### src/rtl/regtrace_pkg.sv
// Shared types and constants for the register-trace monitor: FSM states,
// record framing and architectural register tap indices.
package regtrace_pkg;

  typedef enum logic {
    IDLE = 1'b0,
    SEND = 1'b1
  } state_e;

  localparam logic [3:0] SYNC_NIBBLE = 4'hA;
  localparam int         REC_BYTES   = 5;

  localparam int T0 = 0;
  localparam int T1 = 1;
  localparam int T2 = 2;
  localparam int T3 = 3;
  localparam int T4 = 4;
  localparam int T5 = 5;
  localparam int S0 = 6;
  localparam int S1 = 7;
  localparam int S2 = 8;
  localparam int S3 = 9;
  localparam int A0 = 10;
  localparam int A1 = 11;
  localparam int V0 = 12;
  localparam int RA = 13;

endpackage : regtrace_pkg

### src/rtl/regtrace_change_det.sv
// Per-tap shadow copies and pending flags; a fresh change always beats a
// clear, and changes folded into an already-pending record are counted.
module regtrace_change_det
  import regtrace_pkg::*;
#(
  parameter int NUM_TAPS = 14,
  parameter int W        = 32
) (
  input  logic                          clk,
  input  logic                          reset,
  input  logic [NUM_TAPS*W-1:0]         taps_i,
  input  logic                          clr_valid_i,
  input  logic [3:0]                    clr_idx_i,
  output logic [NUM_TAPS-1:0]           pending_o,
  output logic [NUM_TAPS-1:0][W-1:0]    shadow_o,
  output logic [15:0]                   coalesce_cnt_o
);

  logic [NUM_TAPS-1:0][W-1:0] shadow_q, shadow_d;
  logic [NUM_TAPS-1:0]        pending_q, pending_d;
  logic [15:0]                coal_q, coal_d;
  logic [4:0]                 merge_cnt;
  logic [16:0]                coal_sum;

  always_comb begin
    shadow_d  = shadow_q;
    pending_d = pending_q;
    merge_cnt = '0;
    for (int i = 0; i < NUM_TAPS; i++) begin
      logic clear;
      clear = clr_valid_i && (clr_idx_i == 4'(i));
      if (taps_i[i*W +: W] != shadow_q[i]) begin
        shadow_d[i]  = taps_i[i*W +: W];
        pending_d[i] = 1'b1;
        if (pending_q[i] && !clear) begin
          merge_cnt = merge_cnt + 5'd1;
        end
      end else if (clear) begin
        pending_d[i] = 1'b0;
      end
    end
    // Several taps may merge in one cycle, so add the whole count and clamp.
    coal_sum = {1'b0, coal_q} + 17'(merge_cnt);
    coal_d   = coal_sum[16] ? 16'hFFFF : coal_sum[15:0];
  end

  always_ff @(posedge clk or negedge reset) begin
    if (!reset) begin
      shadow_q  <= '0;
      pending_q <= '0;
      coal_q    <= '0;
    end else begin
      shadow_q  <= shadow_d;
      pending_q <= pending_d;
      coal_q    <= coal_d;
    end
  end

  assign pending_o      = pending_q;
  assign shadow_o       = shadow_q;
  assign coalesce_cnt_o = coal_q;

endmodule : regtrace_change_det

### src/rtl/regtrace_monitor.sv
// Serialises register change records (sync/index byte plus 32-bit value,
// MSB first) onto a byte-wide valid/ready stream, lowest index first.
module regtrace_monitor
  import regtrace_pkg::*;
#(
  parameter int NUM_TAPS = 14,
  parameter int W        = 32
) (
  input  logic                  clk,
  input  logic                  reset,
  input  logic [NUM_TAPS*W-1:0] taps,
  output logic [7:0]            out_data,
  output logic                  out_valid,
  input  logic                  out_ready,
  output logic                  busy,
  output logic [15:0]           coalesce_cnt
);

  logic [NUM_TAPS-1:0]        pending;
  logic [NUM_TAPS-1:0][W-1:0] shadow;
  logic                       clr_valid;
  logic [3:0]                 sel_idx;

  state_e      state_q, state_d;
  logic [3:0]  idx_q, idx_d;
  logic [31:0] val_q, val_d;
  logic [2:0]  cnt_q, cnt_d;

  regtrace_change_det #(
    .NUM_TAPS(NUM_TAPS),
    .W       (W)
  ) u_change_det (
    .clk           (clk),
    .reset         (reset),
    .taps_i        (taps),
    .clr_valid_i   (clr_valid),
    .clr_idx_i     (sel_idx),
    .pending_o     (pending),
    .shadow_o      (shadow),
    .coalesce_cnt_o(coalesce_cnt)
  );

  // Scan downwards so the lowest pending index is the one left standing.
  always_comb begin
    sel_idx = '0;
    for (int i = NUM_TAPS - 1; i >= 0; i--) begin
      if (pending[i]) begin
        sel_idx = 4'(i);
      end
    end
  end

  always_comb begin
    state_d   = state_q;
    idx_d     = idx_q;
    val_d     = val_q;
    cnt_d     = cnt_q;
    clr_valid = 1'b0;
    out_valid = 1'b0;
    out_data  = 8'h00;
    case (state_q)
      IDLE: begin
        if (|pending) begin
          clr_valid = 1'b1;
          idx_d     = sel_idx;
          val_d     = shadow[sel_idx];
          cnt_d     = '0;
          state_d   = SEND;
        end
      end
      SEND: begin
        out_valid = 1'b1;
        case (cnt_q)
          3'd0:    out_data = {SYNC_NIBBLE, idx_q};
          3'd1:    out_data = val_q[31:24];
          3'd2:    out_data = val_q[23:16];
          3'd3:    out_data = val_q[15:8];
          3'd4:    out_data = val_q[7:0];
          default: out_data = 8'h00;
        endcase
        if (out_ready) begin
          if (cnt_q == 3'(REC_BYTES - 1)) begin
            cnt_d   = '0;
            state_d = IDLE;
          end else begin
            cnt_d = cnt_q + 3'd1;
          end
        end
      end
      default: state_d = IDLE;
    endcase
  end

  always_ff @(posedge clk or negedge reset) begin
    if (!reset) begin
      state_q <= IDLE;
      idx_q   <= '0;
      val_q   <= '0;
      cnt_q   <= '0;
    end else begin
      state_q <= state_d;
      idx_q   <= idx_d;
      val_q   <= val_d;
      cnt_q   <= cnt_d;
    end
  end

  assign busy = (state_q == SEND) || (|pending);

endmodule : regtrace_monitor

### config.mk
export PLATFORM = ihp-sg13g2
export DESIGN_NAME = regtrace_monitor
export DESIGN_NICKNAME = d
export VERILOG_FILES = /design/src/rtl/regtrace_pkg.sv /design/src/rtl/regtrace_change_det.sv /design/src/rtl/regtrace_monitor.sv
export SDC_FILE = /design/constraint.sdc
export NUM_CORES = 1
export LEC_CHECK = 0
export ABC_AREA = 1
export BUFFER_PORTS_ARGS = -buffer_cell sg13g2_buf_2
export CORE_ASPECT_RATIO = 0.9
export CORE_MARGIN = 30
export CORE_UTILIZATION = 30
export CTS_CLUSTER_DIAMETER = 50
export CTS_CLUSTER_SIZE = 5
export DETAILED_ROUTE_END_ITERATION = 12
export GPL_TIMING_DRIVEN = 0
export PLACE_DENSITY = 0.46
export SLEW_MARGIN = 20
export SYNTH_ARGS = -nofsm -noshare
export SYNTH_HDL_FRONTEND = slang
export SYNTH_SLANG_ARGS = --single-unit
### constraint.sdc
create_clock -name clk -period 5.25 [get_ports clk]
set_clock_uncertainty 0.1 [all_clocks]
set_input_delay 1.05 -clock clk [delete_from_list [all_inputs] [get_ports clk]]
set_output_delay 1.05 -clock clk [all_outputs]
set_load 0.01 [all_outputs]
Yosys cells after proc, flatten, opt, wreduce, memory -nomap -nowiden
Index checks and enable logic that the tools add are counted.
{ "classes": {"n_addsub": 15, "magnitude_cmp": 1, "n_eq_ne": 33, "n_mux": 85, "n_bitwise": 1, "n_reduce_logical": 62} }
{ "op_table": {"columns": ["op", "count"], "rows": [
  ["!= test 32 bit", 14],
  ["2-to-1 mux 5 bit", 27],
  ["binary-select mux 32 bit (select 4 bit)", 1],
  ["adder 5 x 1 -> 5 bit, second input constant", 13],
  ["2-to-1 mux 4 bit", 14],
  ["case mux 8 bit (5 select lines)", 1],
  ["2-to-1 mux 1 bit", 34],
  ["2-to-1 mux 32 bit", 1],
  ["logical AND 1 bit", 28],
  ["nonzero test 2 bit", 14],
  ["equality test 4 bit, second input constant", 6],
  ["adder 16 x 5 -> 17 bit", 1],
  ["equality test 4 x 3 -> 1 bit, second input constant", 4],
  ["2-to-1 mux 16 bit", 1],
  ["zero test 1 bit", 14],
  ["OR reduction 14 bit", 1],
  ["2-to-1 mux 3 bit", 3],
  ["equality test 4 x 2 -> 1 bit, second input constant", 2],
  ["2-to-1 mux 8 bit", 1],
  ["equality test 3 x 2 -> 1 bit, second input constant", 2],
  ["case mux 3 bit (2 select lines)", 1],
  ["< comparator 4 x 5 -> 1 bit, second input constant", 1],
  ["equality test 4 x 1 -> 1 bit, second input constant", 1],
  ["zero test 4 bit", 1],
  ["other kinds (9)", 11]
]} }
{ "totals": {"regBits": 518, "output_inout_bits": 26, "elab_cells": 230} }

Longest topological paths before layout
Gate-level depths: netlist of the first run.
{ "depth": {"ltp_word": 61, "ltp_mapped": 57} }

By module
Synthesis of the first run repeated with hierarchy kept, for this count alone.
{ "hier_totals": {"hier_cells": 3320, "area_unflattened_um2": 51753.3} }
{ "modules_own_cells": {"columns": ["mod", "instances", "cells_per_inst", "area_each_um2", "seq_area_each_um2"], "rows": [
  ["regtrace_change_det", 1, 1919, 38178.4, 23416.6],
  ["regtrace_monitor", 1, 1401, 13574.9, 1959.6]
]} }

Worst setup path after synthesis of the first run
Ideal clock, no wire load.
{ "synth_path": {"path_type": "input -> register", "start": "input taps[28]", "end": "register u_change_det.coal_q[14] (netlist: u_change_det.coalesce_cnt_o[14])", "setup_time_ns": 0.119, "arrival_time_ns": 4.394, "required_time_ns": 5.031, "slack_ns": 0.638, "path_stages": 37, "cell_sequence": "xor2_1 -> nor4_1 -> nand4_1 -> nor3_1 -> nor2_1 -> nor2b_2 -> nand2_2 -> nand2_1 -> nand2_2 -> nand3_1 -> nand3_1 -> nand2_2 -> nand2_2 -> nand3_1 -> nand2_1 -> nand3_1 -> xnor2_1 -> nand2_1 -> nand2_1 -> xnor2_1 -> nand2_1 -> nand2_1 -> xnor2_1 -> nand2_2 -> nand2_2 -> o21ai_1 -> xor2_1 -> nand2_2 -> nand2_2 -> nand3_1 -> nor3_2 -> nand3_1 -> buf_4 -> nor3_2 -> nand3_1 -> nand2_2 -> nand2_2"} }
{ "synth_between": {"elab_chain_cells": 43} }
{ "synth_rtl": {"columns": ["element", "line_no", "text"], "rows": [
  ["from (decl)", "regtrace_monitor.sv:11", "input logic [NUM_TAPS*W-1:0] taps,"],
  ["!= test 32 bit (*)", "regtrace_change_det.sv:32", "if (taps_i[i*W +: W] != shadow_q[i]) begin"],
  ["2-to-1 mux 5 bit (*)", "regtrace_change_det.sv:32", null],
  ["adder 5 x 1 -> 5 bit", "regtrace_change_det.sv:36", "merge_cnt = merge_cnt + 5'd1;"],
  ["2-to-1 mux 5 bit", "regtrace_change_det.sv:35", "if (pending_q[i] && !clear) begin"],
  ["2-to-1 mux 5 bit (*)", "regtrace_change_det.sv:32", null],
  ["adder 5 x 1 -> 5 bit", "regtrace_change_det.sv:36", null],
  ["2-to-1 mux 5 bit", "regtrace_change_det.sv:35", null],
  ["2-to-1 mux 5 bit (*)", "regtrace_change_det.sv:32", null],
  ["[... 28 more ...]", null, null],
  ["2-to-1 mux 5 bit", "regtrace_change_det.sv:35", null],
  ["2-to-1 mux 5 bit (*)", "regtrace_change_det.sv:32", null],
  ["adder 5 x 1 -> 5 bit", "regtrace_change_det.sv:36", null],
  ["2-to-1 mux 5 bit", "regtrace_change_det.sv:35", null],
  ["2-to-1 mux 5 bit (*)", "regtrace_change_det.sv:32", null],
  ["adder 16 x 5 -> 17 bit (*)", "regtrace_change_det.sv:43", "coal_sum = {1'b0, coal_q} + 17'(merge_cnt);"],
  ["2-to-1 mux 16 bit (*)", "regtrace_change_det.sv:44", "coal_d = coal_sum[16] ? 16'hFFFF : coal_sum[15:0];"],
  ["net u_change_det.coal_d[14]", "regtrace_change_det.sv:21", "logic [15:0] coal_q, coal_d;"],
  ["to (signal assigned)", "regtrace_change_det.sv:55", "coal_q <= coal_d;"],
  ["to (decl)", "regtrace_change_det.sv:21", null]
]} }
The timed path passes the listed nets; every way through them passes the cells marked *.
A chain may end at the register's enable or synchronous reset.

Worst setup path in the final report of the first run
{ "layout_path": {"start": "input taps[3]", "end": "register u_change_det.coal_q[14] (netlist: u_change_det.coalesce_cnt_o[14])"} }
Same word-level chain as after synthesis.

==> results of run 1 <==
==> what timing repair did <==
action	in CTS	in global routing
pin swaps	8	33
hold buffers	0	0
endpoints found under the setup margin	16	16
endpoints found under the hold margin	0	0
setup buffers	7	21
gates resized for setup	8	23
==> cell type report <==
class                      count  area, um^2
buffer                       532        3901
clock buffer                 181        8123
clock inverter                41       250.4
fill                        9575       92650
inverter                     118       675.0
multi-input combinational   1542       16630
sequential                   518       25380
timing repair buffer         670        5848
==> report_power, final <==
part | switching (uW) | internal (uW) | total [uW]
clock network | 1850 | 4970 | 6830
logic | 708 | 546 | 1250
registers | 158 | 5650 | 5810
==> placed cells by master, fill, tap and decap left out, types with 6 or more instances in the layout <==
cell      synthesis  layout
nand2_1         316     305
nor2b_1          13      13
inv_2             8      23
nor2_1           79      78
nor2_2            6       7
nand4_1          74      74
a22oi_1         188     188
nor3_1           40      38
buf_8             0       7
nand3_1         119     119
nand2_2          37      48
dfrbpq_1        518     518
o21ai_1          63      63
buf_1           527     716
nand2b_1         12      12
nor4_1           53      47
xor2_1          273     273
inv_1           108     134
buf_2             1     476
nor4_2            0       6
xnor2_1         183     183
buf_16            0     179
a21oi_1          63      62
==> final timing paths <==
| path | to | slack (ns) | depth (start not counted) |
|---|---|---|---|
| max reg2reg | u_change_det.coalesce_cnt_o[14]$_DFF_PN0_ | 0.47 | 38 |
| max in group asynchronous | u_change_det.shadow_o[391]$_DFFE_PN0P_ | 2.88 | 6 |
| min | u_change_det.coalesce_cnt_o[15]$_DFF_PN0_ | 0.20 | 1 |
| min in group asynchronous | u_change_det.shadow_o[33]$_DFFE_PN0P_ | 0.98 | 2 |
| min reg2reg | u_change_det.coalesce_cnt_o[15]$_DFF_PN0_ | 0.20 | 1 |
| max | u_change_det.coalesce_cnt_o[14]$_DFF_PN0_ | 0.01 | 39 |
==> per-layer routing <==
layer / GRT usage [%] / share of wire [%] / vias to the layer above
Metal5: 0 / 0.064 / -
Metal4: 0.3929 / 3.0 / 11
Metal3: 19.59 / 50 / 458
Metal2: 23.19 / 47 / 10160
Metal1: - / - / 10830
==> registers in the layout, indices dropped and copies added, names as in the netlist <==
signal                       cells
idx_q                            4
u_change_det.pending_o          14
u_change_det.shadow_o          448
cnt_q                            3
val_q                           32
state_q                          1
u_change_det.coalesce_cnt_o     16
==> cells by family after synthesis <==
family / synth area share (%)
DFF: 54.65
AOI/OAI and AO/OA: 7.069
xor gates and xnor gates: 14.25
buffers and inverters: 9.835
and+or+nand+nor: 14.19
==> metrics by stage <==
| stage | utilization, % | instances | TNS [ns] | total power [uW] |
|---|---|---|---|---|
| after floorplan | - | 2710 | 0 | 6425 |
| after global placement | 33.08 | 3186 | -1519.39 | 7173 |
| after detailed placement | 33.86 | 3352 | -12.84 | 7056 |
| after CTS | 39.41 | 3581 | -0.03232 | 13860 |
| after global routing | 39.62 | 3602 | -4.447 | 14230 |
| final | 39.62 | 3602 | 0 | 13900 |
==> impl_metrics.ini, run 1 <==
[timing]
fin_crit_ns = 5.237
timing.final.ws_setup_ns = 0.01335
max_slew.worst_pin.slew_ns = 0.7497
fmax_ghz = 0.1910
drv_fanout = 1
final-hold-violation-count = 0
hold_ws_ns = 0.1979
max_slew_margin_pct = 70.10
drv_slew = 0
rsz0062_at_grt = yes
setup_viol = 0
finalCritPeriodShare_pct = 99.75

[clock_tree]
cts_tree = done
cts_root_buf = buf_16
cts_sinks = 518
ctsHtreeMaxLevel = 5
cts_made_buffers = 167
cts.clk_slew.worst_paths_ns = 0.02
clk_latency_ns = 0.40
clk_path_buf_depth = 4

[grt]
gr-total-overflow = 0
grt_util_all_layers_pct = 10.73
grt_first_pass_wirelength_mm = 225.6
first_global_vias = 22660
grt_antenna_before_repair = 0
grt_max_degree = 17

[layout]
final_area_um2 = 60800
areaGrowthSynthToFinish_pct = 30.92
layout-drive-gt1-share_pct = 21.24
num_antenna_cells = 0
nets = 4000

[yosys]
synth.largest_area_cell = dfrbpq_1
synth.distinct_cells = 33
synth_area_leaders = dfrbpq_1, xor2_1, buf_1, xnor2_1, nand2_1
synth_warnings = 1
avgSynthCellArea_um2 = 17.14
ys_seq_area_share_pct = 54.65
post-synth-top-count-cell = buf_1
synthCells = 2710
ys_top_cells_by_count = buf_1, dfrbpq_1, nand2_1
syn_nets = 3161
ys_ff_latch = 518
synth_top_area_share_pct = 54.65
syn-cell-area_um2 = 46440
ys.flop_type = dfrbpq_1

[critical_path]
path_class = in -> reg
critPathMaxFanout = 4
r2r_start = u_change_det.shadow_o[3]$_DFFE_PN0P_
start_kind = primary input
slowest_delay_ns = 0.33
cpLargestDelayFamily = simple AND/OR/NAND/NOR gates
arrival_ns = 5.42
worstPathRequired_ns = 5.43
endpoint_kind = flip-flop
critPathLaunch = taps[3]
crit_top_cell = nand3_1
cp_slowest_cell = nand4_1
critPathBufInv = 6

[place]
portBuffers = 476
hpwlAfterDp_mm = 146.6
placed_area_um2 = 51960
dpl_worst_slack_ns = -0.9291
gp_congestion = 0.5681

[status]
status = complete, but fails checks
violations = fanout limit

[routing]
wl_per_cell_um = 48.45
firstDrtPassIters = 5
routed_wl_mm = 174.5
ant_nets = 0
drt_iter0_drc = 1313
metal3_length_mm = 87.28
metal2_length_mm = 81.82
via_per_inst = 5.956
vias = 21450
drc = 0
wl_metal4_mm = 5.320

[floorplan]
core_area_um2 = 153500
die_area_um2 = 205700
die_h_um = 433.3
start_util_pct = 30.26
io_pins = 477
tap_cells = 0
fp.dieW_um = 474.7
rows = 98

[job]
maxCapViolCount = 0

[power_and_ir_drop]
p_leak_uw = 6.223
vdd_ir_drop_max_v = 0.01152
pwr_density_cell_nw_per_um2 = 228.6

[min_path]
hold_path.class = reg -> reg
min_from = u_change_det.coalesce_cnt_o[15]$_DFF_PN0_
No activity file was read; power rests on OpenSTA's default activity.
==> inputs of run 2 (changes only) <==
- CORE_UTILIZATION: 30 -> 57
- CTS_BUF_LIST: unset -> sg13g2_buf_8 sg13g2_buf_16
- GPL_TIMING_DRIVEN: 0 -> unset
- PLACE_DENSITY: 0.46 -> 0.81
==> run 2 against run 1 <==
Net effect: the flow finishes with violations (fanout limit, setup timing); critical path depth shrank 3; non-clock buffer count shrank 473; via count shrank 2.7%; highest routed layer unchanged; utilization grew 28 points; sequential power is essentially flat; cell area shrank 9.8%; total power shrank 13%.
==> impl_metrics.ini, run 2 (synthesis results as in run 1) <==
[timing]
fmax_ghz = 0.1885
drv_fanout = 1
fin_crit_ns = 5.305
setup_viol = 12
hold_ws_ns = 0.1970
max_slew.worst_pin.slew_ns = 0.6033
final-hold-violation-count = 0
max_slew_margin_pct = 75.94
timing.final.ws_setup_ns = -0.05516
drv_slew = 0
rsz0062_at_grt = yes
finalCritPeriodShare_pct = 101.1

[grt]
grt_max_degree = 17
first_global_vias = 21170
grt_antenna_before_repair = 0
gr-total-overflow = 0
grt_first_pass_wirelength_mm = 179.4
grt_util_all_layers_pct = 13.60

[floorplan]
tap_cells = 0
rows = 71
io_pins = 477
fp.dieW_um = 360.9
core_area_um2 = 80640
start_util_pct = 57.59
die_h_um = 330.8
die_area_um2 = 119400

[power_and_ir_drop]
combPwrFrac_pct = 9.9
p_clk_share_pct = 41.9
power.net_switching_uw = 2334
switching_share_pct = 19.31
power.share.sequential_pct = 48.2
pwr_density_cell_nw_per_um2 = 220.4
vdd_ir_drop_max_v = 0.005096
intPower_uw = 9752
p_leak_uw = 2.089

[routing]
drc = 0
firstDrtPassIters = 5
ant_nets = 0
drt_iter0_drc = 1774
routed_wl_mm = 129.6
via_per_inst = 6.835
wl_per_cell_um = 42.46
vias = 20870

[place]
gp_congestion = 0.6202
portBuffers = 476
hpwlAfterDp_mm = 105.8

[critical_path]
r2r_cells = 35
crit_top_cell = nand3_1
cp_slowest_cell = nor4_1
r2r_start = u_change_det.shadow_o[45]$_DFFE_PN0P_
path_class = in -> reg
endpoint_kind = flip-flop
r2r_slack_ns = 0.49
start_kind = primary input
slowest_delay_ns = 0.29
critPathMaxFanout = 4
r2r_end = u_change_det.coalesce_cnt_o[12]$_DFF_PN0_
arrival_ns = 5.42
worstPathRequired_ns = 5.36

[layout]
areaGrowthSynthToFinish_pct = 18.07
layout_common_cells = dfrbpq_1, buf_2, nand2_1
largest_register_ffs = 448
layout-drive-gt1-share_pct = 22.73
num_antenna_cells = 0
final_common_cell = dfrbpq_1
finalCoreUtilization_pct = 67.99
nets = 3486

[status]
violations = fanout limit, setup timing
status = complete, but fails checks

[min_path]
hold_path.class = reg -> reg
min_from = val_q[28]$_DFFE_PN0P_
worst_hold_path.num_cells = 2
whs_endpoint = val_q[28]$_DFFE_PN0P_

[clock_tree]
cts.clk_slew.worst_paths_ns = 0.02
ctsHtreeMaxLevel = 4
cts_tree = done
cts_root_buf = buf_16
cts_made_buffers = 126
cts_sinks = 518
clk_latency_ns = 0.34
clk_path_buf_depth = 3
cts.hold.buffers_added = 0

[job]
maxCapViolCount = 0
run 2: through the flow:
stage	TNS [ns]	std cells	instance area (um^2)	setup WS, ns	power [uW]
final	-0.2518	3053	54830	-0.05516	12090
after global routing	-5.439	3053	54830	-0.3666	12340
after CTS	0	3023	54490	0.06746	11990
after detailed placement	-2.152	2877	48500	-0.2222	6958
after global placement	0	2877	48500	0.03299	6904
after floorplan	0	2710	46440	0.6377	6425
run 2: final cells by class:
| type | count | area [um^2] |
|---|---|---|
| repair buffers | 729 | 6232 |
| fillers | 3529 | 25810 |
| clock inverters | 15 | 92.53 |
| inverters | 118 | 675.0 |
| multi-input cells | 1542 | 16560 |
| clock buffers | 131 | 5899 |
| flip-flops and latches | 518 | 25380 |
run 2: worst max path at each step:
stage / startpoint / to / slack [ns] / cells after the start
finish: taps[39] / u_change_det.coalesce_cnt_o[12]$_DFF_PN0_ / -0.06 / 36
global route: taps[73] / u_change_det.coalesce_cnt_o[6]$_DFF_PN0_ / -0.37 / 38
CTS: taps[3] / u_change_det.coalesce_cnt_o[14]$_DFF_PN0_ / 0.07 / 44
detailed placement: taps[9] / u_change_det.coalesce_cnt_o[14]$_DFF_PN0_ / -0.22 / 44
global placement: taps[50] / u_change_det.coalesce_cnt_o[14]$_DFF_PN0_ / 0.03 / 41
floorplan: taps[28] / u_change_det.coalesce_cnt_o[14]$_DFF_PN0_ / 0.64 / 37
run 2: worst max-delay path, delay by kind of cell:
family                    cells  cell delay, ns
xor gates and xnor gates      4            0.52
buffers and inverters         6            0.61
and+or+nand+nor              25            3.08
AOI/OAI and AO/OA             1            0.16
run 2: power groups by stage:
stage / Sequential (uW) / Combinational [uW] / Clock (uW)
floorplan: 5800 / 629 / 0
global placement: 5830 / 1070 / 0
detailed placement: 5850 / 1110 / 0
CTS: 5820 / 1130 / 5040
global route: 5850 / 1290 / 5200
finish: 5820 / 1190 / 5070
run 2: repair_timing:
item / 4_1_cts / 5_1_grt
setup buffers: 0 / 31
endpoints found under the setup margin: 0 / 16
gates resized for setup: 0 / 15
run 2: routing by layer:
metal | share of wire (%) | wire length, um | vias to the layer above | track usage [%]
Metal1 | - | - | 9723 | -
Metal2 | 48 | 61820 | 10170 | 31.97
Metal4 | 6.4 | 8260 | 26 | 1.156
Metal5 | 0.076 | 98 | - | 0
Metal3 | 46 | 59450 | 947 | 22.41
==> inputs of run 3 (changes only) <==
- BUFFER_PORTS_ARGS: -buffer_cell sg13g2_buf_2 -> unset
- CORE_UTILIZATION: 57 -> 62
- CTS_BUF_LIST: sg13g2_buf_8 sg13g2_buf_16 -> unset
- DONT_BUFFER_PORTS: unset -> 1
- PLACE_DENSITY: 0.81 -> 0.8
==> run 3 against run 2 <==
Net effect: the flow finishes with violations (fanout limit); wire length down 7.4%; maximum frequency rose by 2.3%; combinational power is 29% lower; critical endpoint is now u_change_det.coalesce_cnt_o[9]$_DFF_PN0_; via count down 9.5%; non-clock buffer count fell by 580; total power down 2.5%; worst setup slack gained 0.12 ns; cell area is 9.2% lower; sequential share of layout area rose by 4.7 points; critical path type unchanged; largest cell class unchanged; register-to-register slack better by 0.08 ns; sequential power about the same; worst hold slack better by 0.0021 ns.
==> impl_metrics.ini, run 3 (synthesis results as in run 1) <==
[layout]
final_area_um2 = 49770
multi_input_area_um2 = 16590
largest_register_ffs = 448
nets = 2906
finalNonFillerCells = 2470
areaGrowthSynthToFinish_pct = 7.169
layout-drive-gt1-share_pct = 9.028
num_antenna_cells = 0
final_common_cell = dfrbpq_1
seq_area_um2 = 25380
layout_common_cells = dfrbpq_1, nand2_1, xor2_1
n_fill_cell = 3166

[critical_path]
critPathBufInv = 8
critPathMaxFanout = 3
cp_slowest_cell = nand4_1
start_kind = primary input
cpLargestDelayFamily = simple AND/OR/NAND/NOR gates
arrival_ns = 5.30
worstPathRequired_ns = 5.36
r2r_end = u_change_det.coalesce_cnt_o[9]$_DFF_PN0_
r2r_start = u_change_det.shadow_o[73]$_DFFE_PN0P_
endpoint_kind = flip-flop
critPathLaunch = taps[73]
path_class = in -> reg
r2r_slack_ns = 0.57
r2r_cells = 42
crit_top_cell = nand2_2
slowest_delay_ns = 0.25

[timing]
drv_slew = 0
final.setup.tns_ns = 0
fin_crit_ns = 5.186
max_slew.worst_pin.slew_ns = 1.233
max_slew_margin_pct = 50.83
fmax_ghz = 0.1928
drv_fanout = 2
setup_viol = 0
finalCritPeriodShare_pct = 98.79
hold_ws_ns = 0.1990
final-hold-violation-count = 0

[grt]
grt_antenna_before_repair = 11
grt_first_pass_wirelength_mm = 164.0
first_global_vias = 18220
gr-total-overflow = 0
grt_max_degree = 519
grt_util_all_layers_pct = 13.52

[routing]
drc = 0
vias = 18880
ant_nets = 0
routed_wl_mm = 120.1
wl_per_cell_um = 48.62
drt_iter0_drc = 1624
via_per_inst = 7.642
firstDrtPassIters = 5

[power_and_ir_drop]
pwr_density_cell_nw_per_um2 = 236.8
vdd_ir_drop_max_v = 0.004007
p_leak_uw = 1.944

[status]
status = complete, but fails checks
violations = fanout limit

[floorplan]
core_area_um2 = 74030
die_h_um = 319.6
start_util_pct = 62.73
tap_cells = 0
die_area_um2 = 111400
io_pins = 477
rows = 68
fp.dieW_um = 348.5

[place]
portBuffers = 0
placed_area_um2 = 43510
hpwlAfterDp_mm = 95.33
gp_congestion = 0.6182
dp_cells = 2309

[clock_tree]
ctsHtreeMaxLevel = 4
clk_path_buf_depth = 3
cts_made_buffers = 126
cts_tree = done
clk_latency_ns = 0.34
cts.clk_slew.worst_paths_ns = 0.02
cts_sinks = 518
cts_root_buf = buf_16
cts.hold.buffers_added = 0

[min_path]
min_from = val_q[17]$_DFFE_PN0P_
hold_path.class = reg -> reg
whs_endpoint = val_q[17]$_DFFE_PN0P_
worst_hold_path.num_cells = 2

[job]
maxCapViolCount = 0
==> run 3: worst max-delay path by stage <==
stage / cells past startpoint / slack [ns] / endpoint
after floorplan: 37 / 0.64 / u_change_det.coalesce_cnt_o[14]$_DFF_PN0_
after CTS: 34 / 0.18 / u_change_det.coalesce_cnt_o[13]$_DFF_PN0_
after global placement: 38 / 0.15 / u_change_det.coalesce_cnt_o[14]$_DFF_PN0_
after global routing: 40 / -0.19 / u_change_det.coalesce_cnt_o[9]$_DFF_PN0_
after detailed placement: 36 / -0.12 / u_change_det.coalesce_cnt_o[13]$_DFF_PN0_
final: 42 / 0.06 / u_change_det.coalesce_cnt_o[9]$_DFF_PN0_
==> run 3: power breakdown <==
part / switching [uW] / internal, uW / total [uW]
combinational: 512 / 335 / 847
clock: 1470 / 3610 / 5080
sequential: 193 / 5660 / 5850
total: 2170 / 9610 / 11800
==> run 3: area by class of cell <==
class,instances,share of cell area [%]
multi-input cells,1542,33.34
flip-flops and latches,518,50.99
clock buffers,133,11.95
clock inverters,10,0.1276
repair buffers,149,2.242
inverters,118,1.356
==> run 3: worst min-delay path: stages (launching register included) <==
cell and delay [ns]:
dfrbpq_1 0.17, inv_1 0.03, a22oi_1 0.05
==> run 3: per-layer routing <==
metal	wire (um)	GRT usage [%]	up-vias	share of wire, %
Metal2	57480	32.09	9383	48
Metal5	192	0	-	0.16
Metal4	7480	0.8530	31	6.2
Metal1	-	-	8523	-
Metal3	54940	22.18	938	46
==> run 3: stage by stage <==
step,worst slack [ns],util (%),total power (uW)
3_3_place_gp,0.1490,58.77,6621
6_report,0.06366,67.23,11780
3_5_place_dp,-0.1248,58.77,6662
5_1_grt,-0.1905,67.23,12010
2_1_floorplan,0.6377,-,6425
4_1_cts,0.1814,66.89,11700
==> run 3: timing repair <==
item,in CTS,in global routing
resized for setup,0,20
endpoints found under the setup margin,0,16
setup buffers,0,18
